--- src/rtl/point_scan_if.sv ---
// Point-scan bus: host-side controls and the plotter handshake.
// The controller uses the master view and the host/plotter side uses the slave view.
interface point_scan_if;
   logic       start;
   logic       abort;
   logic       plot_ready;
   logic [3:0] x;
   logic [3:0] y;
   logic       plot_valid;
   logic       busy;
   logic       done;

   modport master (
      input  start, abort, plot_ready,
      output x, y, plot_valid, busy, done
   );

   modport slave (
      output start, abort, plot_ready,
      input  x, y, plot_valid, busy, done
   );
endinterface

--- src/rtl/point_scan_ctrl.sv ---
// Raster-scan sequencer: walks (x,y) over the grid, X fastest, offering each point
// to the plotter over valid/ready, with optional idle gaps and a done pulse at the end.
//
//   state   | meaning
//   --------+-----------------------------------------------------------
//   S_IDLE  | waiting for start; coordinates parked at (0,0)
//   S_ISSUE | current point offered, held until the plotter takes it
//   S_GAP   | idle cycles after an accepted point, counted down
//   S_DONE  | one-cycle completion pulse after the final point
module point_scan_ctrl #(
   parameter int X_MAX = 15,
   parameter int Y_MAX = 15,
   parameter int GAP   = 0
) (
   input  logic         clk,
   input  logic         resetn,
   point_scan_if.master bus
);

   typedef enum logic [1:0] {
      S_IDLE  = 2'd0,
      S_ISSUE = 2'd1,
      S_GAP   = 2'd2,
      S_DONE  = 2'd3
   } state_t;

   localparam logic [3:0] X_LAST   = 4'(X_MAX);
   localparam logic [3:0] Y_LAST   = 4'(Y_MAX);
   localparam logic       HAS_GAP  = (GAP > 0);
   // The gap counter runs down to zero, so it is loaded one short of the gap length.
   localparam logic [7:0] GAP_LOAD = (GAP > 0) ? 8'(GAP - 1) : 8'd0;

   state_t     state;
   state_t     state_nxt;
   logic [3:0] x_q;
   logic [3:0] x_nxt;
   logic [3:0] y_q;
   logic [3:0] y_nxt;
   logic [7:0] gap_cnt;
   logic [7:0] gap_cnt_nxt;
   logic       valid_q;
   logic       busy_q;
   logic       done_q;

   always_comb begin
      state_nxt   = state;
      x_nxt       = x_q;
      y_nxt       = y_q;
      gap_cnt_nxt = gap_cnt;
      if (bus.abort) begin
         state_nxt   = S_IDLE;
         x_nxt       = 4'd0;
         y_nxt       = 4'd0;
         gap_cnt_nxt = 8'd0;
      end else begin
         case (state)
            S_IDLE: begin
               x_nxt = 4'd0;
               y_nxt = 4'd0;
               if (bus.start) state_nxt = S_ISSUE;
            end
            S_ISSUE: begin
               if (bus.plot_ready) begin
                  if (x_q == X_LAST && y_q == Y_LAST) begin
                     x_nxt     = 4'd0;
                     y_nxt     = 4'd0;
                     state_nxt = S_DONE;
                  end else begin
                     if (x_q == X_LAST) begin
                        x_nxt = 4'd0;
                        y_nxt = y_q + 4'd1;
                     end else begin
                        x_nxt = x_q + 4'd1;
                     end
                     if (HAS_GAP) begin
                        state_nxt   = S_GAP;
                        gap_cnt_nxt = GAP_LOAD;
                     end else begin
                        state_nxt = S_ISSUE;
                     end
                  end
               end
            end
            S_GAP: begin
               if (gap_cnt == 8'd0) state_nxt = S_ISSUE;
               else                 gap_cnt_nxt = gap_cnt - 8'd1;
            end
            S_DONE: begin
               state_nxt = S_IDLE;
            end
            default: begin
               state_nxt = S_IDLE;
            end
         endcase
      end
   end

   // Status outputs are decoded from the next state so they line up with it after the edge.
   always_ff @(posedge clk or negedge resetn) begin
      if (!resetn) begin
         state   <= S_IDLE;
         x_q     <= 4'd0;
         y_q     <= 4'd0;
         gap_cnt <= 8'd0;
         valid_q <= 1'b0;
         busy_q  <= 1'b0;
         done_q  <= 1'b0;
      end else begin
         state   <= state_nxt;
         x_q     <= x_nxt;
         y_q     <= y_nxt;
         gap_cnt <= gap_cnt_nxt;
         valid_q <= (state_nxt == S_ISSUE);
         busy_q  <= (state_nxt == S_ISSUE) || (state_nxt == S_GAP);
         done_q  <= (state_nxt == S_DONE);
      end
   end

   assign bus.x          = x_q;
   assign bus.y          = y_q;
   assign bus.plot_valid = valid_q;
   assign bus.busy       = busy_q;
   assign bus.done       = done_q;

endmodule

--- src/flat_wrapper.sv ---
// flat-port wrapper written by rule: the top's interface ports become plain ports
module point_scan_ctrl_flat 
#(
   parameter int X_MAX = 15,
   parameter int Y_MAX = 15,
   parameter int GAP   = 0
)
  (clk, resetn, bus_start, bus_abort, bus_plot_ready, bus_x, bus_y, bus_plot_valid, bus_busy, bus_done);
  point_scan_if bus_i ();
  input  logic clk;
  input  logic resetn;
  input wire logic [$bits(bus_i.start)-1:0] bus_start;
  input wire logic [$bits(bus_i.abort)-1:0] bus_abort;
  input wire logic [$bits(bus_i.plot_ready)-1:0] bus_plot_ready;
  output wire logic [$bits(bus_i.x)-1:0] bus_x;
  output wire logic [$bits(bus_i.y)-1:0] bus_y;
  output wire logic [$bits(bus_i.plot_valid)-1:0] bus_plot_valid;
  output wire logic [$bits(bus_i.busy)-1:0] bus_busy;
  output wire logic [$bits(bus_i.done)-1:0] bus_done;
  assign bus_i.start = bus_start;
  assign bus_i.abort = bus_abort;
  assign bus_i.plot_ready = bus_plot_ready;
  assign bus_x = bus_i.x;
  assign bus_y = bus_i.y;
  assign bus_plot_valid = bus_i.plot_valid;
  assign bus_busy = bus_i.busy;
  assign bus_done = bus_i.done;
  point_scan_ctrl #(.X_MAX(X_MAX), .Y_MAX(Y_MAX), .GAP(GAP)) u_core (.clk(clk), .resetn(resetn), .bus(bus_i));
endmodule
--- config.mk ---
export PLATFORM = asap7
export DESIGN_NAME = point_scan_ctrl_flat
export DESIGN_NICKNAME = d
export VERILOG_FILES = /design/src/rtl/point_scan_if.sv /design/src/rtl/point_scan_ctrl.sv /design/src/flat_wrapper.sv
export SDC_FILE = /design/constraint.sdc
export NUM_CORES = 1
export LEC_CHECK = 0
export BUFFER_PORTS_ARGS = -buffer_cell BUFx4_ASAP7_75t_R
export CAP_MARGIN = 40
export CORE_ASPECT_RATIO = 1.1
export CORE_MARGIN = 0.5
export CORE_UTILIZATION = 51
export CORNER = BC
export CTS_CLUSTER_SIZE = 8
export DETAILED_ROUTE_END_ITERATION = 12
export GPL_TIMING_DRIVEN = 1
export PLACE_DENSITY = 0.76
export SYNTH_ARGS = -nofsm -noshare
export SYNTH_HDL_FRONTEND = slang
export SYNTH_SLANG_ARGS = --single-unit
export TNS_END_PERCENT = 20
--- constraint.sdc ---
# times in ps, capacitances in fF
create_clock -name clk -period 169 [get_ports clk]
set_input_delay 33.8 -clock clk [delete_from_list [all_inputs] [get_ports clk]]
set_output_delay 33.8 -clock clk [all_outputs]
set_load 1 [all_outputs]
==> results of run 1 <==
## critical path: stages (launching register included)
cell and delay (ps):
DFFASRHQNx1_ASAP7_75t_R 47, AND5x2_ASAP7_75t_R 35, AOI211x1_ASAP7_75t_R 17, BUFx6f_ASAP7_75t_R 21
XNOR2x2_ASAP7_75t_R 22, AND2x2_ASAP7_75t_R 14
## cell families (layout without fill, tap and decap cells)
kind of cell	Yosys count	count (layout)	share of synthesized area [%]
AO/OA/AOI/OAI	29	29	18.8
flip-flops	21	21	49.1
other	1	21	0.270
buffers and inverters	21	50	7.01
XOR/XNOR	1	1	0.988
AND/OR/NAND/NOR	40	40	23.9
## cell type report
type                    count  area (um2)
repair buffers             28        2.71
clock buffers               4       0.452
multi-input cells          70        7.10
fillers                   168        8.81
flip-flops and latches     21        7.96
tie cells                  21       0.919
well taps                  42        1.22
inverters                  18       0.831
## final timing paths
path                              startpoint                end  slack (ps)  cells past startpoint
max                        u_core.gap_cnt[3]  u_core.gap_cnt[0]        -0.4                      5
min                                   resetn  u_core.gap_cnt[4]          12                      2
max reg2reg                u_core.gap_cnt[3]  u_core.gap_cnt[0]        -0.4                      5
min reg2reg                  u_core.bus.x[3]    u_core.bus.x[3]          44                      1
max in group asynchronous             resetn    u_core.bus.y[1]         144                      2
min in group clk                   bus_abort  u_core.gap_cnt[1]          26                      3
## through the flow
stage | worst slack [ps] | util [%]
2_1_floorplan | -1.76 | -
3_3_place_gp | 3.44 | 68.2
3_5_place_dp | 1.57 | 68.2
4_1_cts | -0.0797 | 70.0
5_1_grt | -3.89 | 70.7
6_report | -0.403 | 70.7
## power breakdown
group | internal (W) | leakage, nW | switching, W
Combinational | 0.0000139 | 9.14 | 0.0000200
Sequential | 0.000108 | 2.13 | 0.00000190
Clock | 0.0000642 | 0.359 | 0.0000570
## Yosys cell counts
cell type,number
AND2x2_ASAP7_75t_R,7
AOI211x1_ASAP7_75t_R,1
OR4x1_ASAP7_75t_R,1
AO21x2_ASAP7_75t_R,2
AND4x2_ASAP7_75t_R,2
OR2x2_ASAP7_75t_R,3
OR3x2_ASAP7_75t_R,1
OAI21x1_ASAP7_75t_R,1
AO22x1_ASAP7_75t_R,1
NAND2x1_ASAP7_75t_R,4
BUFx6f_ASAP7_75t_R,1
INVx3_ASAP7_75t_R,1
INVx1_ASAP7_75t_R,17
AND3x1_ASAP7_75t_R,10
AND5x1_ASAP7_75t_R,1
AO21x1_ASAP7_75t_R,14
NOR2x1_ASAP7_75t_R,4
AOI21x1_ASAP7_75t_R,5
AND4x1_ASAP7_75t_R,4
OR3x1_ASAP7_75t_R,2
OA21x2_ASAP7_75t_R,2
AO22x2_ASAP7_75t_R,1
BUFx3_ASAP7_75t_R,2
AND5x2_ASAP7_75t_R,1
AO32x1_ASAP7_75t_R,1
AOI22x1_ASAP7_75t_R,1
TIEHIx1_ASAP7_75t_R,1
XNOR2x2_ASAP7_75t_R,1
DFFASRHQNx1_ASAP7_75t_R,21
## sequential cells by signal (all words and copies together) (netlist names)
signal,cells
u_core.bus.busy,1
u_core.bus.done,1
u_core.bus.plot_valid,1
u_core.bus.x,4
u_core.bus.y,4
u_core.gap_cnt,8
u_core.state,2
## layer usage
layer | routed length, um | part of all wire [%] | GRT usage, % | vias to the layer above
M1 | - | - | - | 461
M2 | 97 | 37 | 17.8 | 630
M3 | 134 | 52 | 16.3 | 72
M4 | 19 | 7.3 | 1.70 | 12
M5 | 8 | 3.1 | 2.58 | 0
M6 | 0 | 0 | 0 | 0
M7 | 0 | 0 | 0 | -
## repair_timing
action / CTS / global route
hold buffers: 0 / 1
endpoints found under the hold margin: 0 / 4
endpoints found under the setup margin: 1 / 7
setup buffers: 1 / 1
gates resized for setup: 0 / 2
## layout by cell type, fill, tap and decap left out, types with 2 or more instances in the layout
cell / n
OA21x2_ASAP7_75t_R: 2
AO21x2_ASAP7_75t_R: 2
AOI21x1_ASAP7_75t_R: 5
AO21x1_ASAP7_75t_R: 14
NOR2x1_ASAP7_75t_R: 4
NAND2x1_ASAP7_75t_R: 4
BUFx3_ASAP7_75t_R: 11
TIEHIx1_ASAP7_75t_R: 21
BUFx2_ASAP7_75t_R: 4
INVx1_ASAP7_75t_R: 16
AND3x1_ASAP7_75t_R: 9
AND2x2_ASAP7_75t_R: 7
DFFASRHQNx1_ASAP7_75t_R: 21
OR3x1_ASAP7_75t_R: 2
BUFx4_ASAP7_75t_R: 15
AND4x1_ASAP7_75t_R: 4
AND4x2_ASAP7_75t_R: 2
OR2x2_ASAP7_75t_R: 3
==> metrics.yaml, run 1 <==
floorplan:
  placementRows: 21
  height_of_the_chip_um: 6.92
  core_region_area_um2: 30.0
  die_width_um: 6.38
  io_pins: 16
  initial_standard_cell_utilization_of_the_core_pct: 54.1
  design.die.area_um2: 44.1
setup_path:
  critical_path_class: "flop to flop"
  cp-end-kind: "flop"
  worst_ep_required_time_ps: 191
  start_kind: "flop"
  cp_max_fo: 12
  cp_data_arrival_time_ps: 192
place:
  dp_hpwl_um: 206
  dpl-instance-area_um2: 20.5
  place.port_buffers: 15
  gp_congestion: 0.498
  dp_cells: 197
clocking:
  tritoncts_clock_tree: "done"
  clk-insertion-delay-late_ps: 34
  tritoncts_num_sinks: 21
  clock_path_buffers: 2
  clock_buffers_created_by_tritoncts: 3
  clk_pin_slew_ps: 26
  cts-htree-levels: 1
  clockRootBuffer: "BUFx2_ASAP7_75t_R"
synth:
  synthTopCellsByArea: "DFFASRHQNx1_ASAP7_75t_R (49%), AO21x1_ASAP7_75t_R (7.5%), AND3x1_ASAP7_75t_R (5.4%)"
  synth_top_area_share_pct: 49.1
  synth.distinct_cells: 29
  synth-seq-cells: 21
  largest_area_contributor_in_the_synthesized_netlist: "DFFASRHQNx1_ASAP7_75t_R"
  yosys_warnings: 1
  ys_seq_area_share_pct: 49.1
  postSynthAreaPerCell_um2: 0.144
  synthesis.area_um2: 16.2
  postSynthCellCount: 113
timing:
  finalWorstPathRequiredPeriod_ps: 169
  clock_skew_ps: 2.75
  worstMarginPinSlew_ps: 52.6
  timing.final.crit_share_pct: 100
  worst_hold_slack_ps: 12.0
  setup_tns_ps: -0.403
  setup_viol: 1
  slew_violations: 0
  fmax_mhz: 5900
  rsz0062_at_grt: "true"
  max-slew-margin-rel_pct: 83.6
  hold_viol_final: 0
  setup_ws_ps: -0.403
grt:
  first_pass_grt_wire_length_um: 444
  grt_start_max_net_pins: 22
  globalRoute.totalOverflow: 0
  via_count_of_the_first_global_routing_pass: 1091
  gr-usage-all-layers_pct: 7.82
hold_path:
  hold_path_class: "input port to asynchronous set/reset pin"
pwr:
  worst_ir_drop_vdd_mv: 9.45
  static-leakage-power_nw: 11.6
  power_density_nw_per_um2: 12500
  power.total_w: 0.000265
drt:
  num_vias: 1175
  wl_um: 260
  detail_route.vias_per_cell: 5.76
  drc: 0
  route.detailed.wl_per_inst_um: 1.27
  detailed_router_s_first_iteration_violation_count: 14
  route.antenna.remaining_nets: 0
  number_of_iterations_in_the_first_detailed_routing_pass: 2
run_status:
  violations: "negative setup slack"
  run_status: "finished, violations left"
flow_run:
  drv_cap: 0
final_layout:
  nNetsFinal: 168
  finalNonFillerCells: 204
  post_route_cells_drive_above_1_share_pct: 34.0
  number_of_antenna_repair_diodes: 0
  stdcell_area_um2: 21.2
  syn_to_final_growth_pct: 30.6
Power figures use the tool's default switching activity.
==> run 2: changes to the inputs <==
--- a/config.mk
+++ b/config.mk
@@ -7,14 +7,16 @@
 export LEC_CHECK = 0
 export BUFFER_PORTS_ARGS = -buffer_cell BUFx4_ASAP7_75t_R
 export CAP_MARGIN = 40
+export CELL_PAD_IN_SITES_DETAIL_PLACEMENT = 1
+export CELL_PAD_IN_SITES_GLOBAL_PLACEMENT = 1
 export CORE_ASPECT_RATIO = 1.1
 export CORE_MARGIN = 0.5
-export CORE_UTILIZATION = 51
+export CORE_UTILIZATION = 41
 export CORNER = BC
 export CTS_CLUSTER_SIZE = 8
 export DETAILED_ROUTE_END_ITERATION = 12
 export GPL_TIMING_DRIVEN = 1
-export PLACE_DENSITY = 0.76
+export PLACE_DENSITY_LB_ADDON = 0.1
 export SYNTH_ARGS = -nofsm -noshare
 export SYNTH_HDL_FRONTEND = slang
 export SYNTH_SLANG_ARGS = --single-unit
==> run 2 against run 1 <==
- the run still ends with negative setup slack unresolved
- wire length rose by 28%
- worst setup slack worse by 3.4 ps
- register-to-register slack got worse by 3 ps
- critical endpoint unchanged
==> metrics.yaml, run 2 (same netlist as run 1, synthesis figures left out) <==
setup_path:
  cp-end-kind: "flop"
  timing.critical_path.cells: "AND5x2 -> AOI211x1 -> BUFx6f -> XNOR2x2 -> AND2x2"
  worst_ep_required_time_ps: 194
  critical-path-max-stage-delay_ps: 48
  start_kind: "flop"
  cp_max_fo: 6
  critical_path_class: "flop to flop"
  worstRegToRegCells: 5
  slowest_stage_cell_on_the_critical_path: "DFFASRHQNx1_ASAP7_75t_R"
  cp_data_arrival_time_ps: 197
drt:
  detailed_router_s_first_iteration_violation_count: 19
  drc: 0
  m4RoutedLength_um: 20
  detail_route.vias_per_cell: 5.79
  route.antenna.remaining_nets: 0
  num_vias: 1244
  m2_length_um: 111
  wl_um: 334
  route.detailed.wl_per_inst_um: 1.55
  number_of_iterations_in_the_first_detailed_routing_pass: 2
  detailroute.wirelength.m3_um: 192
hold_path:
  hold_path_class: "input port to asynchronous set/reset pin"
final_layout:
  number_of_antenna_repair_diodes: 0
  multi_input_area_um2: 7.09
  largest-register: "u_core.gap_cnt"
  filler_cell_count: 302
  final-seq-area_um2: 7.96
  post_route_cells_drive_above_1_share_pct: 35.3
  max_ffs_per_register: 8
  finalNonFillerCells: 215
  nNetsFinal: 173
  final_cell_mix: "DFFASRHQNx1_ASAP7_75t_R (21), TIEHIx1_ASAP7_75t_R (21), BUFx3_ASAP7_75t_R (17)"
  syn_to_final_growth_pct: 33.4
floorplan:
  die_width_um: 7.00
  height_of_the_chip_um: 7.60
  core_region_area_um2: 38.5
  design.die.area_um2: 53.2
  initial_standard_cell_utilization_of_the_core_pct: 42.2
  placementRows: 24
  io_pins: 16
pwr:
  power_density_nw_per_um2: 10800
  p_seq_share_pct: 47.1
  power.switching_fraction_pct: 33.9
  worst_ir_drop_vdd_mv: 2.26
  intPower_w: 0.000154
  share_comb_of_total_power_pct: 15.2
  static-leakage-power_nw: 12.1
  switching_power_w: 0.0000791
  clockPowerShare_pct: 37.7
timing:
  finalWorstPathRequiredPeriod_ps: 173
  slew_violations: 0
  rsz0062_at_grt: "true"
  hold_viol_final: 0
  setup_viol: 2
  worstMarginPinSlew_ps: 53.1
  worst_hold_slack_ps: 2.14
  timing.final.crit_share_pct: 102
  setup_ws_ps: -3.80
  fmax_mhz: 5790
  max-slew-margin-rel_pct: 83.4
  clock_skew_ps: 2.88
clocking:
  clk_pin_slew_ps: 25
  tritoncts_clock_tree: "done"
  cts-htree-levels: 1
  clk-insertion-delay-late_ps: 35
  cts_hold_buffers: 0
  clockRootBuffer: "BUFx2_ASAP7_75t_R"
  clock_path_buffers: 2
  clock_buffers_created_by_tritoncts: 3
  tritoncts_num_sinks: 21
run_status:
  violations: "negative setup slack"
  run_status: "finished, violations left"
place:
  place.port_buffers: 15
  dp_hpwl_um: 236
  dp_cells: 206
  gp_congestion: 0.479
grt:
  via_count_of_the_first_global_routing_pass: 1215
  gr-usage-all-layers_pct: 7.90
  globalRoute.totalOverflow: 0
  first_pass_grt_wire_length_um: 520
  grt_start_max_net_pins: 22
flow_run:
  drv_cap: 0
==> run 2: cell types whose count changed in the layout (fill, tap and decap cells not counted), sizes merged <==
cell,previous run,this run
BUF,32,37
==> run 2: what timing repair did <==
item                       CTS  global route
setup buffers                0             4
gates resized for setup      0             2
setup endpoints to repair    0             3
==> run 2: cell type report <==
class                      count  area share [%]
tap                           48            6.46
inverter                      18            3.84
multi-input combinational     70            32.7
sequential                    21            36.8
clock buffer                   4            1.35
timing repair buffer          33            14.6
tie                           21            4.24
==> run 2: metrics by stage <==
stage          total power, W  util [%]  cell area [um2]  setup TNS, ps  setup slack, ps
2_1_floorplan        0.000135         -             17.1          -2.46            -1.76
6_report             0.000233      56.3             21.7          -4.19            -3.80
3_5_place_dp         0.000148      54.3             20.9              0             3.09
3_3_place_gp         0.000148      54.3             20.9              0             5.20
5_1_grt              0.000242      56.3             21.7          -16.9            -6.03
4_1_cts              0.000235      55.1             21.2              0            0.727
==> run 2: power groups by stage <==
stage	clock network, W	logic, W	registers [W]
after global placement	0	0.0000345	0.000113
after global routing	0.0000947	0.0000372	0.000110
after CTS	0.0000902	0.0000350	0.000110
after floorplan	0	0.0000207	0.000114
final	0.0000880	0.0000354	0.000110
after detailed placement	0	0.0000349	0.000114
==> run 2: per-layer routing <==
| metal | GRT usage, % | vias up | share of wire (%) |
|---|---|---|---|
| M1 | - | 471 | - |
| M2 | 16.2 | 703 | 33 |
| M3 | 17.1 | 57 | 57 |
| M4 | 1.65 | 13 | 6.0 |
| M5 | 3.41 | 0 | 3.0 |
| M6 | 0 | 0 | 0 |
| M7 | 0 | - | 0 |
==> run 2: worst paths after layout <==
| kind | from | endpoint | slack (ps) |
|---|---|---|---|
| max | u_core.gap_cnt[2] | u_core.gap_cnt[0] | -4 |
| min | resetn | u_core.bus.y[1] | 2 |
| max reg2reg | u_core.gap_cnt[2] | u_core.gap_cnt[0] | -4 |
| min reg2reg | u_core.gap_cnt[7] | u_core.gap_cnt[7] | 46 |
| max in group asynchronous | resetn | u_core.gap_cnt[2] | 154 |
| min in group clk | bus_abort | u_core.gap_cnt[5] | 26 |
==> run 2: worst max-delay path: cells and delay by family (launching register included) <==
family,cells,cell delay [ps]
flops,1,48
buf+inv,1,22
xor+xnor,1,21
simple gates,2,48
compound gates,1,22
==> run 3: changes to the inputs <==
--- a/config.mk
+++ b/config.mk
@@ -5,18 +5,20 @@
 export SDC_FILE = /design/constraint.sdc
 export NUM_CORES = 1
 export LEC_CHECK = 0
-export BUFFER_PORTS_ARGS = -buffer_cell BUFx4_ASAP7_75t_R
+export ABC_AREA = 1
 export CAP_MARGIN = 40
 export CELL_PAD_IN_SITES_DETAIL_PLACEMENT = 1
 export CELL_PAD_IN_SITES_GLOBAL_PLACEMENT = 1
 export CORE_ASPECT_RATIO = 1.1
 export CORE_MARGIN = 0.5
-export CORE_UTILIZATION = 41
+export CORE_UTILIZATION = 45
 export CORNER = BC
 export CTS_CLUSTER_SIZE = 8
 export DETAILED_ROUTE_END_ITERATION = 12
+export DONT_BUFFER_PORTS = 1
 export GPL_TIMING_DRIVEN = 1
 export PLACE_DENSITY_LB_ADDON = 0.1
+export RECOVER_POWER = 50
 export SYNTH_ARGS = -nofsm -noshare
 export SYNTH_HDL_FRONTEND = slang
 export SYNTH_SLANG_ARGS = --single-unit
==> run 3 against run 2 <==
- sequential share of layout area decreased by 2.0 points
- wire length down 1.8%
- critical path type unchanged
- count of clock-buffer cells in the layout is the same
- utilization increased by 2.2 points
- global-route usage increased by 0.25 points
- hold slack gained 0.58 ps
- critical path depth increased by 1
- maximum frequency up 5.7%
- the flow now finishes without violations
- die area is 3.5% higher
==> metrics.yaml, run 3 <==
final_layout:
  number_of_antenna_repair_diodes: 0
  finalNonFillerCells: 224
  final_cell_mix: "BUFx3_ASAP7_75t_R (21), DFFASRHQNx1_ASAP7_75t_R (21), TIEHIx1_ASAP7_75t_R (21)"
  max_ffs_per_register: 8
  post_route_cells_drive_above_1_share_pct: 29.5
  fin_util_pct: 58.4
  largest-register: "u_core.gap_cnt"
  syn_to_final_growth_pct: 23.6
  stdcell_area_um2: 22.9
  nNetsFinal: 182
floorplan:
  io_pins: 16
  core_region_area_um2: 39.2
  initial_standard_cell_utilization_of_the_core_pct: 47.3
  design.die.area_um2: 55.0
  placementRows: 24
  die_width_um: 7.12
  height_of_the_chip_um: 7.73
synth:
  synthTopCellsByArea: "DFFASRHQNx1_ASAP7_75t_R (43%), NAND2x1_ASAP7_75t_R (7.6%), OAI21x1_ASAP7_75t_R (6.3%)"
  yosys_warnings: 1
  synthesis.area_um2: 18.5
  postSynthCellCount: 130
  ys_seq_area_share_pct: 43.0
  synth_top_area_share_pct: 43.0
  largest_area_contributor_in_the_synthesized_netlist: "DFFASRHQNx1_ASAP7_75t_R"
  postSynthAreaPerCell_um2: 0.143
  synth-seq-cells: 21
  post-synth-top-count-cell: "DFFASRHQNx1_ASAP7_75t_R"
  async_reset_ff_share_pct: 100
  synth.top_cells.by_count: "DFFASRHQNx1_ASAP7_75t_R (21), INVx1_ASAP7_75t_R (20), NAND2x1_ASAP7_75t_R (16), OAI21x1_ASAP7_75t_R (10), NOR2x1_ASAP7_75t_R (9)"
  primary_ff_master_synth: "DFFASRHQNx1_ASAP7_75t_R"
  synth.distinct_cells: 26
timing:
  worstMarginPinSlew_ps: 67.6
  slew_violations: 0
  fmax_mhz: 6110
  setup_ws_ps: 5.45
  setup_viol: 0
  timing.final.crit_share_pct: 96.8
  max-slew-margin-rel_pct: 78.9
  finalWorstPathRequiredPeriod_ps: 164
  rsz0062_at_grt: "true"
  clock_skew_ps: 2.73
  hold_viol_final: 0
drt:
  drc: 0
  route.detailed.wl_per_inst_um: 1.46
  number_of_iterations_in_the_first_detailed_routing_pass: 2
  num_vias: 1212
  detail_route.vias_per_cell: 5.41
  route.antenna.remaining_nets: 0
  detailroute.wirelength.m3_um: 180
  detailed_router_s_first_iteration_violation_count: 19
  m4RoutedLength_um: 18
  m2_length_um: 116
  wl_um: 328
setup_path:
  cp_data_arrival_time_ps: 187
  timing.critical_path.cells: "NAND2x2 -> NOR2x2 -> NAND3x1 -> INVx1 -> NAND3x1 -> AND2x4"
  start_kind: "flop"
  cp_max_fo: 4
  worst_ep_required_time_ps: 192
  cp-end-kind: "flop"
  slowest_stage_cell_on_the_critical_path: "DFFASRHQNx1_ASAP7_75t_R"
  critical-path-max-stage-delay_ps: 55
  crit_top_cell: "NAND3x1_ASAP7_75t_R"
  regToRegSetupSlack_ps: 5
  critical_path_class: "flop to flop"
grt:
  grt_start_max_net_pins: 22
  globalRoute.totalOverflow: 0
  first_pass_grt_wire_length_um: 535
  via_count_of_the_first_global_routing_pass: 1201
  gr-usage-all-layers_pct: 8.14
place:
  dpl-instance-area_um2: 21.7
  pre_cts_ws_ps: 3.81
  dp_cells: 209
  place.port_buffers: 0
  dp_hpwl_um: 262
  gp_congestion: 0.490
pwr:
  worst_ir_drop_vdd_mv: 2.89
  static-leakage-power_nw: 12.3
  power_density_nw_per_um2: 11600
clocking:
  clk-insertion-delay-late_ps: 35
  tritoncts_num_sinks: 21
  clock_buffers_created_by_tritoncts: 3
  clk_pin_slew_ps: 26
  cts-htree-levels: 1
  clock_path_buffers: 2
  clockRootBuffer: "BUFx2_ASAP7_75t_R"
  tritoncts_clock_tree: "done"
run_status:
  run_status: "complete, no violations"
flow_run:
  drv_cap: 0
hold_path:
  hold_path_class: "input port to flop"
==> run 3: cell count changes after synthesis, moves of 3 or more <==
cell / before / now
AOI21x1_ASAP7_75t_R: 5 / 8
AND3x1_ASAP7_75t_R: 10 / 1
NAND3x1_ASAP7_75t_R: 0 / 7
NAND2x2_ASAP7_75t_R: 0 / 3
AND4x1_ASAP7_75t_R: 4 / 1
INVx2_ASAP7_75t_R: 0 / 5
OR2x2_ASAP7_75t_R: 3 / 0
NOR2x1_ASAP7_75t_R: 4 / 9
INVx1_ASAP7_75t_R: 17 / 20
AO21x1_ASAP7_75t_R: 14 / 6
NAND2x1_ASAP7_75t_R: 4 / 16
OAI21x1_ASAP7_75t_R: 1 / 10
==> run 3: final timing paths <==
kind,startpoint,endpoint,depth (start not counted)
min in group asynchronous,resetn,u_core.state[1],1
min reg2reg,u_core.bus.x[3],u_core.bus.x[3],1
max,u_core.gap_cnt[0],u_core.gap_cnt[7],6
max reg2reg,u_core.gap_cnt[0],u_core.gap_cnt[7],6
max in group asynchronous,resetn,u_core.bus.y[3],1
min,bus_start,u_core.state[0],2
==> run 3: cells by family (layout without fill, tap and decap cells) <==
family	count (synthesis)	after routing	synth area share, %
and+or+nand+nor	47	47	27.9
xor gates and xnor gates	3	3	2.68
DFF	21	21	43.0
AOI/OAI and AO/OA	30	30	18.1
buffers and inverters	28	54	8.10
other	1	21	0.236
==> run 3: metrics by stage <==
step	power (W)	hold WS (ps)	TNS, ps
finish	0.000267	2.72	0
global route	0.000277	2.68	-1.19
CTS	0.000267	0.505	0
detailed placement	0.000172	17.3	0
global placement	0.000172	17.2	0
floorplan	0.000171	16.9	-4.10
==> run 3: worst max-delay path: cells and delay by family, from the launching register on <==
family	cells	cell delay, ps
buffers and inverters	1	14
and+or+nand+nor	5	82
DFF	1	55
==> run 3: power breakdown <==
part           leakage, nW  internal, W   total, W  switching, W
Clock                0.174    0.0000317  0.0000884     0.0000567
Sequential            2.14     0.000119   0.000124    0.00000469
Combinational         9.98    0.0000201  0.0000545     0.0000344
==> run 3: layout make-up <==
type                            count  area, um2
Timing Repair Buffer               24       2.06
Multi-Input combinational cell     80       9.03
Clock buffer                        4      0.292
Tie cell                           21      0.919
Inverter                           26       1.25
Fill cell                         306       16.3
Tap cell                           48       1.40
Sequential cell                    21       7.96
==> run 3: metal layers <==
metal | vias to the layer above | share of wire [%] | GRT usage (%)
M1 | 473 | - | -
M7 | - | 0 | 0
M6 | 0 | 0 | 0
M3 | 42 | 55 | 17.8
M4 | 14 | 5.5 | 1.78
M2 | 683 | 35 | 16.6
M5 | 0 | 3.7 | 3.21
==> run 3: what timing repair did <==
action,in CTS,in global routing
endpoints found under the setup margin,0,11
hold endpoints to repair,29,1
hold buffers,2,1
gates resized for setup,0,1
setup buffers,0,8
